==> config.mk <==
export PLATFORM = asap7
export DESIGN_NAME = sample_xfer_sched
export DESIGN_NICKNAME = d
export VERILOG_FILES = /design/src/rtl/sample_xfer_sched_pkg.sv /design/src/rtl/sample_xfer_sched_evt_cnt.sv /design/src/rtl/sample_xfer_sched.sv
export SDC_FILE = /design/constraint.sdc
export NUM_CORES = 1
export LEC_CHECK = 0
export BUFFER_PORTS_ARGS = -buffer_cell BUFx4_ASAP7_75t_R
export CAP_MARGIN = 20
export CORE_AREA = 1 1 10.1 10.3
export CORNER = WC
export DETAILED_ROUTE_END_ITERATION = 8
export DIE_AREA = 0 0 11.1 11.3
export GPL_TIMING_DRIVEN = 0
export MAX_ROUTING_LAYER = M5
export PLACE_DENSITY = 0.8
export SYNTH_ARGS = -nofsm -noshare
export SYNTH_HDL_FRONTEND = slang
export SYNTH_SLANG_ARGS = --single-unit
==> constraint.sdc <==
# times in ps, capacitances in fF
create_clock -name CLK -period 540 [get_ports CLK]
set_input_delay 81 -clock CLK [delete_from_list [all_inputs] [get_ports CLK]]
set_output_delay 81 -clock CLK [all_outputs]
set_load 2 [all_outputs]
==> src/rtl/sample_xfer_sched_pkg.sv <==
// rtl/sample_xfer_sched_pkg.sv - shared constants and state encoding for the sample readout scheduler
package sample_xfer_sched_pkg;

    localparam int NCH         = 16;
    localparam int DEF_TIMEOUT = 255;

    typedef enum logic [2:0] {
        ST_IDLE    = 3'd0,
        ST_START   = 3'd1,
        ST_READ    = 3'd2,
        ST_NEXT_CH = 3'd3,
        ST_STALL   = 3'd4,
        ST_DONE    = 3'd5
    } xstate_t;

endpackage

==> src/rtl/sample_xfer_sched_evt_cnt.sv <==
// rtl/sample_xfer_sched_evt_cnt.sv - saturating pending-event counter with sticky overflow
module xfer_evt_cnt #(
    parameter int PEND_W = 4
) (
    input  logic              CLK,
    input  logic              RST,
    input  logic              clr,
    input  logic              inc,
    input  logic              dec,
    output logic [PEND_W-1:0] cnt,
    output logic              ovfl
);

    localparam logic [PEND_W-1:0] CNT_MAX = '1;
    localparam logic [PEND_W-1:0] CNT_ONE = PEND_W'(1);

    // Simultaneous inc and dec cancel; clr leaves the sticky flag alone.
    always_ff @(posedge CLK or posedge RST) begin
        if (RST) begin
            cnt  <= '0;
            ovfl <= 1'b0;
        end else if (clr) begin
            cnt <= '0;
        end else if (inc && !dec) begin
            if (cnt == CNT_MAX) begin
                ovfl <= 1'b1;
            end else begin
                cnt <= cnt + CNT_ONE;
            end
        end else if (dec && !inc && cnt != '0) begin
            cnt <= cnt - CNT_ONE;
        end
    end

endmodule

==> src/rtl/sample_xfer_sched.sv <==
// rtl/sample_xfer_sched.sv - walks channels 0..15 reading NSAMP samples each per queued event
module sample_xfer_sched
    import sample_xfer_sched_pkg::*;
#(
    parameter int SAMP_W  = 7,
    parameter int PEND_W  = 4,
    parameter int TIMEOUT = DEF_TIMEOUT
) (
    input  logic              CLK,
    input  logic              RST,
    input  logic              JTAG_MODE,
    input  logic              RDY,
    input  logic [15:0]       F16_MT,
    input  logic              RB_FULL,
    input  logic [SAMP_W-1:0] NSAMP,
    output logic [3:0]        CHAN,
    output logic              RDENA,
    output logic              L1A_RD_EN,
    output logic [2:0]        XSTATE,
    output logic              BUSY,
    output logic [PEND_W-1:0] PEND,
    output logic              OVFL,
    output logic              UFLOW_ERR
);

    localparam int                  STALL_W    = $clog2(TIMEOUT + 1);
    localparam logic [STALL_W-1:0]  STALL_LAST = STALL_W'(TIMEOUT - 1);
    localparam logic [STALL_W-1:0]  STALL_ONE  = STALL_W'(1);
    localparam logic [SAMP_W-1:0]   SAMP_ONE   = SAMP_W'(1);
    localparam logic [3:0]          LAST_CH    = 4'(NCH - 1);

    xstate_t            state_q, state_d;
    logic [3:0]         chan_q;
    logic [SAMP_W-1:0]  nsamp_q, cnt_q, last_samp;
    logic [STALL_W-1:0] stall_q;
    logic               l1a_q, uflow_q;
    logic               mt_cur, avail, rdena_c, pend_dec, tmo;

    assign mt_cur    = F16_MT[chan_q];
    assign avail     = !mt_cur && !RB_FULL;
    assign last_samp = nsamp_q - SAMP_ONE;

    always_comb begin
        state_d  = state_q;
        rdena_c  = 1'b0;
        pend_dec = 1'b0;
        tmo      = 1'b0;
        case (state_q)
            ST_IDLE:    if (PEND != '0) state_d = ST_START;
            ST_START:   state_d = (nsamp_q == '0) ? ST_DONE : ST_READ;
            ST_READ: begin
                rdena_c = avail;
                if (!avail) begin
                    state_d = ST_STALL;
                end else if (cnt_q == last_samp) begin
                    state_d = (chan_q == LAST_CH) ? ST_DONE : ST_NEXT_CH;
                end
            end
            ST_NEXT_CH: state_d = ST_READ;
            ST_STALL: begin
                if (avail) begin
                    state_d = ST_READ;
                end else if (!RB_FULL && stall_q == STALL_LAST) begin
                    tmo     = 1'b1;
                    state_d = ST_DONE;
                end
            end
            ST_DONE: begin
                pend_dec = 1'b1;
                state_d  = ST_IDLE;
            end
            default:    state_d = ST_IDLE;
        endcase
        // JTAG ownership gates the read strobe immediately and parks the FSM next clock.
        if (JTAG_MODE) begin
            state_d = ST_IDLE;
            rdena_c = 1'b0;
            tmo     = 1'b0;
        end
    end

    always_ff @(posedge CLK or posedge RST) begin
        if (RST) begin
            state_q <= ST_IDLE;
            chan_q  <= '0;
            nsamp_q <= '0;
            cnt_q   <= '0;
            stall_q <= '0;
            l1a_q   <= 1'b0;
            uflow_q <= 1'b0;
        end else begin
            state_q <= state_d;
            l1a_q   <= (state_d == ST_START);
            if (tmo) uflow_q <= 1'b1;
            // Only RB_FULL-free empty cycles in STALL accumulate toward the timeout.
            stall_q <= (state_q == ST_STALL && !RB_FULL && mt_cur) ? stall_q + STALL_ONE : '0;
            if (state_d == ST_START) begin
                nsamp_q <= NSAMP;
                chan_q  <= '0;
                cnt_q   <= '0;
            end else if (state_q == ST_NEXT_CH) begin
                chan_q <= chan_q + 4'd1;
                cnt_q  <= '0;
            end else if (rdena_c) begin
                cnt_q <= cnt_q + SAMP_ONE;
            end
        end
    end

    xfer_evt_cnt #(.PEND_W(PEND_W)) u_evt_cnt (
        .CLK  (CLK),
        .RST  (RST),
        .clr  (JTAG_MODE),
        .inc  (RDY),
        .dec  (pend_dec),
        .cnt  (PEND),
        .ovfl (OVFL)
    );

    assign CHAN      = chan_q;
    assign RDENA     = rdena_c;
    assign L1A_RD_EN = l1a_q;
    assign XSTATE    = state_q;
    assign BUSY      = (state_q != ST_IDLE);
    assign UFLOW_ERR = uflow_q;

endmodule

==> flow_summary.toml, run 1 <==
[status]
status = "finished, violations left"
violations = "negative setup slack"

[die]
start_util_pct = 43.1
rows = 34
core_um2 = 83.3
num_io_pins = 44
die-width_um = 11.1
die_h_um = 11.3
dieArea_um2 = 125

[place]
numPortBuffers = 43
hpwlAfterDp_um = 528
place_congestion = 0.555
dp_worst_setup_slack_ps = -86.9

[timing]
slew_headroom_pct = 61.2
timing.fmax_ghz = 1.73
setup_tns_ps = -578
hold_viol = 0
worst_slack_ps = -37.8
worstMarginPinSlew_ps = 124
skew_ps = 8.10
period_needed_ps = 578
rsz0062_at_grt = "yes"
fin_crit_sh_pct = 107
finalSetupViolCount = 20
drv_slew = 0

[clocking]
clk_root_buffer_cell = "BUFx2"
htreeDepth = 2
cts.path.max_buffers = 2
path_clk_slew_ps = 56
clkLatencyLatePin_ps = 79
cts.sinks = 36
cts_tree = "built"
cts_made_buffers = 5

[setup_path]
r2r-end = "nsamp_q[2]"
r2r-start = "nsamp_q[4]"
path_class = "reg -> reg"
r2r_cells = 9
reg2reg_slack_ps = -38
critPathLaunchType = "flop"
endpoint_kind = "flop"
path_max_fanout = 8
worst_ep_required_time_ps = 600
cp.arrival_ps = 638

[global_route]
grt_overflow = 0
track_usage_pct = 9.07
grt_pass1_vias = 2701
grt_max_degree = 22
grt_pass1_wl_um = 1140

[cells_and_area]
areaGrowthSynthToFinish_pct = 29.8
seq_area_um2 = 13.6
n_antenna_cell = 0
nFillCells = 442
nets = 403
multi_input_area_um2 = 19.9
drive_above_1_share_pct = 40.1

[logic_synthesis]
yosys.area.top_type = "DFFASRHQNx1"
synth_most_common_cell = "INVx1"
yosysUniqueCellTypes = 33
ys_dominant_reg_cell = "DFFASRHQNx1"
netlist.area_leader.share_pct = 38.0
synth_warnings = 1
synth_area_um2 = 35.9
synthCells = 270
yosysSeqAreaShare_pct = 38.0
synth_commonest_cells = "38 x INVx1, 36 x DFFASRHQNx1, 26 x AND3x1"
synthTopCellsByArea = "DFFASRHQNx1 38%, AND3x1 6.3%, XNOR2x2 5.8%"
synth_seq_cells = 36
avgSynthCellArea_um2 = 0.133
async_flop_share_pct = 100

[pwr]
switching_share_pct = 38.7
vdd_drop_max_uv = 1690
total_leakage_power_uw = 0.520
p_switching_uw = 92.4
p_clk_share_pct = 15.4
power_frac_comb_pct = 53.6
internal_power_uw = 146
p_seq_share_pct = 31.0
total_power_uw = 239
pwr_density_cell_nw_per_um2 = 5120

[route]
drt-initial-drc-count = 94
m4_wirelength_um = 52
postRouteAntennaNets = 0
wl_um = 689
wl_m3_um = 362
drt-m2-wl_um = 241
vias = 2735
wl_per_cell_um = 1.56
viasPerCell = 6.19
drt-pass1-iter-count = 3
drcViolationCount = 0

[worst_hold_path]
min_path_type = "in -> async"

[job]
maxCapViolations = 0
state kept, by name (all words and copies together), names as in the netlist:
register / cells
u_evt_cnt.cnt: 4
cnt_q: 7
UFLOW_ERR: 1
XSTATE: 3
u_evt_cnt.ovfl: 1
stall_q: 8
L1A_RD_EN: 1
CHAN: 4
nsamp_q: 7
per-layer routing:
layer  GRT usage (%)  part of all wire (%)  up-vias
M7                 -                     0        -
M6                 -                     0        0
M5              2.46                   4.5        0
M4              1.78                   7.5       37
M3              15.0                    53      137
M2              14.5                    35     1484
M1                 -                     -     1077
critical path, stage by stage (launching register included):
cell and delay (ps):
DFFASRHQNx1 110, AND5x2 72, XNOR2x2 56, OA21x2 36, OA22x2 47, OR4x1 62
AO211x2 43, OR3x1 57, INVx2 34, OA21x2 41
layout make-up:
type,instances,share of cell area [%]
sequential,36,29.3
buffer,9,1.88
inverter,41,4.01
multi-input combinational,182,42.8
clock buffer,7,1.38
tap,68,4.26
clock inverter,1,0.156
timing repair buffer,62,12.9
tie,36,3.38
power groups by stage:
stage | Combinational (uW) | Clock [uW] | Sequential [uW]
6_report | 128 | 36.7 | 74.0
3_3_place_gp | 110 | 0 | 78.1
2_1_floorplan | 88.1 | 0 | 76.2
4_1_cts | 127 | 36.9 | 73.9
3_5_place_dp | 112 | 0 | 78.6
5_1_grt | 134 | 38.9 | 75.0
per-stage QoR:
stage	hold WS, ps	util [%]	cells	area [um2]
6_report	30.6	55.9	442	46.6
5_1_grt	27.0	55.9	442	46.6
4_1_cts	30.7	55.8	440	46.4
3_5_place_dp	83.2	53.2	417	44.3
3_3_place_gp	81.1	52.9	416	44.0
2_1_floorplan	77.6	-	305	37.7
cells in the final DEF, fill, tap and decap left out, types with 9 or more instances in the layout:
cell / netlist / layout
OA21x2: 13 / 13
OR3x1: 18 / 18
XNOR2x2: 13 / 13
TIEHIx1: 1 / 36
BUFx2: 5 / 25
AND3x1: 26 / 26
BUFx4: 0 / 43
NOR2x1: 9 / 9
AO21x1: 9 / 9
OR4x1: 12 / 12
DFFASRHQNx1: 36 / 36
INVx1: 38 / 36
NAND2x1: 22 / 21
AND2x2: 15 / 13
repair_timing:
item / in CTS / in global routing
hold buffers: 0 / 0
setup buffers: 16 / 2
pin swaps: 17 / 5
endpoints found under the hold margin: 0 / 0
setup endpoints to repair: 21 / 20
resized for setup: 4 / 0
cell families after synthesis:
family / after synthesis / synth area share [%]
flip-flops: 36 / 38.0
AO/OA/AOI/OAI: 45 / 15.2
XOR/XNOR: 16 / 7.15
other: 1 / 0.122
AND/OR/NAND/NOR: 119 / 30.6
adder cells (fa/ha/maj): 2 / 1.14
buffers and inverters: 51 / 7.76
how the worst max path moves through the flow:
stage	from	endpoint	slack [ps]	depth (start not counted)
3_5_place_dp	CHAN[1]	nsamp_q[1]	-87	11
6_report	nsamp_q[4]	nsamp_q[2]	-38	9
3_3_place_gp	CHAN[1]	nsamp_q[0]	-84	12
4_1_cts	CHAN[1]	nsamp_q[1]	-38	10
2_1_floorplan	CHAN[1]	nsamp_q[0]	-42	11
5_1_grt	CHAN[1]	nsamp_q[2]	-51	10
Power figures use the tool's default switching activity.
==> inputs of run 2 (changes only) <==
- ABC_CLOCK_PERIOD_IN_PS: unset -> 540
- SETUP_SLACK_MARGIN: unset -> 40.0
==> flow_summary.toml, run 2 (same netlist as run 1, synthesis figures left out) <==
[status]
status = "finished, violations left"
violations = "negative setup slack"

[pwr]
total_leakage_power_uw = 0.540
total_power_uw = 247
pwr_density_cell_nw_per_um2 = 5200
vdd_drop_max_uv = 2010

[timing]
hold_viol = 0
worst_slack_ps = -41.8
timing.fmax_ghz = 1.72
period_needed_ps = 582
drv_slew = 0
slew_headroom_pct = 60.4
finalSetupViolCount = 20
skew_ps = 8.89
rsz0062_at_grt = "yes"
worstMarginPinSlew_ps = 127
fin_crit_sh_pct = 108

[cells_and_area]
stdcell_count = 451
areaGrowthSynthToFinish_pct = 32.3
drive_above_1_share_pct = 42.0
largest_reg_flops = 8
layout_common_cells = "43 x BUFx4, 36 x DFFASRHQNx1, 36 x TIEHIx1, 34 x INVx1, 27 x BUFx2"
nets = 413
nFillCells = 453
multi_input_area_um2 = 19.9
final_common_cell = "BUFx4"
n_antenna_cell = 0
seq_area_um2 = 13.6
reg_top3 = "stall_q: 8 flops, cnt_q: 7 flops, nsamp_q: 7 flops"
largest_register = "stall_q"

[global_route]
grt_use_m3_pct = 15.7
grt_pass1_vias = 2745
gr-usage-m2_pct = 14.3
top_usage_layer = "M3"
track_usage_pct = 9.18
grt_max_degree = 22
grt_overflow = 0
grt_pass1_wl_um = 1160
m4_usage_pct = 1.81

[clocking]
path_clk_slew_ps = 52
clk_root_buffer_cell = "BUFx2"
clkLatencyLatePin_ps = 77
cts_tree = "built"
cts.sinks = 36
hold_buffers = 0
cts_made_buffers = 5
htreeDepth = 2
cts.path.max_buffers = 2

[route]
drcViolationCount = 0
wl_um = 705
vias = 2768
wl_per_cell_um = 1.56
viasPerCell = 6.14
postRouteAntennaNets = 0
drt-initial-drc-count = 59
drt-pass1-iter-count = 2

[place]
numPortBuffers = 43
hpwlAfterDp_um = 536
placed_cells = 417
place_congestion = 0.562

[die]
die-width_um = 11.1
start_util_pct = 43.1
rows = 34
num_io_pins = 44
dieArea_um2 = 125
die_h_um = 11.3
core_um2 = 83.3

[setup_path]
path_max_fanout = 4
path_class = "reg -> reg"
endpoint_kind = "flop"
r2r_cells = 9
worst_ep_required_time_ps = 613
cp.arrival_ps = 654
critPathLaunchType = "flop"

[job]
maxCapViolations = 0

[worst_hold_path]
min_path_type = "in -> async"
==> run 2: changes by cell type in the layout (fill, tap and decap cells not counted), sizes merged <==
cell and change:
INV -1, BUF +10
==> run 2: path summary, 6_finish.rpt <==
kind,start,endpoint,slack (ps)
max in group asynchronous,RST,cnt_q[4],405
min in group CLK,JTAG_MODE,u_evt_cnt.cnt[2],43
setup reg to reg,nsamp_q[1],cnt_q[4],-42
setup / recovery,nsamp_q[1],cnt_q[4],-42
hold / removal,RST,u_evt_cnt.ovfl,32
hold reg to reg,UFLOW_ERR,UFLOW_ERR,84
==> run 2: power breakdown <==
part           internal, uW  switching, uW  total (uW)
logic                  74.2           60.6         135
registers              61.9           13.2        75.2
clock network          17.1           19.5        36.6
==> run 2: repair_timing <==
action / CTS / global route
endpoints found under the setup margin: 23 / 30
hold endpoints to repair: 0 / 0
setup buffers: 21 / 6
gates resized for setup: 6 / 4
pin swaps: 18 / 3
==> run 2: per-layer routing <==
layer	share of wire, %	wire length, um
M4	7.0	49
M5	5.0	35
M3	52	366
M7	0	0
M6	0	0
M2	36	252
==> run 2: stage by stage <==
stage / hold WS, ps / util (%) / area [um2] / worst slack, ps / setup TNS (ps)
global placement: 81.3 / 53.0 / 44.1 / -82.4 / -1414
finish: 32.5 / 57.0 / 47.5 / -41.8 / -708
floorplan: 77.6 / - / 37.7 / -42.5 / -667
global route: 33.1 / 57.0 / 47.5 / -59.7 / -1041
detailed placement: 85.2 / 53.3 / 44.4 / -91.7 / -1563
CTS: 34.2 / 56.4 / 46.9 / -39.4 / -649
==> run 2: area by class of cell <==
cell class	count	share of cell area, %
Multi-Input combinational cell	182	41.9
Inverter	41	3.99
Tie cell	36	3.32
Tap cell	68	4.18
Sequential cell	36	28.7
Timing Repair Buffer	71	14.3
Buffer	10	2.03
Clock buffer	7	1.50
==> run 2: critical path, stage by stage, from the launching register on <==
cell and delay, ps:
DFFASRHQNx1 115, AND5x2 69, XNOR2x2 56, OA21x2 37, OA22x2 45, OR4x1 62
AO211x2 44, OR3x1 58, OA211x2 61, BUFx3 29
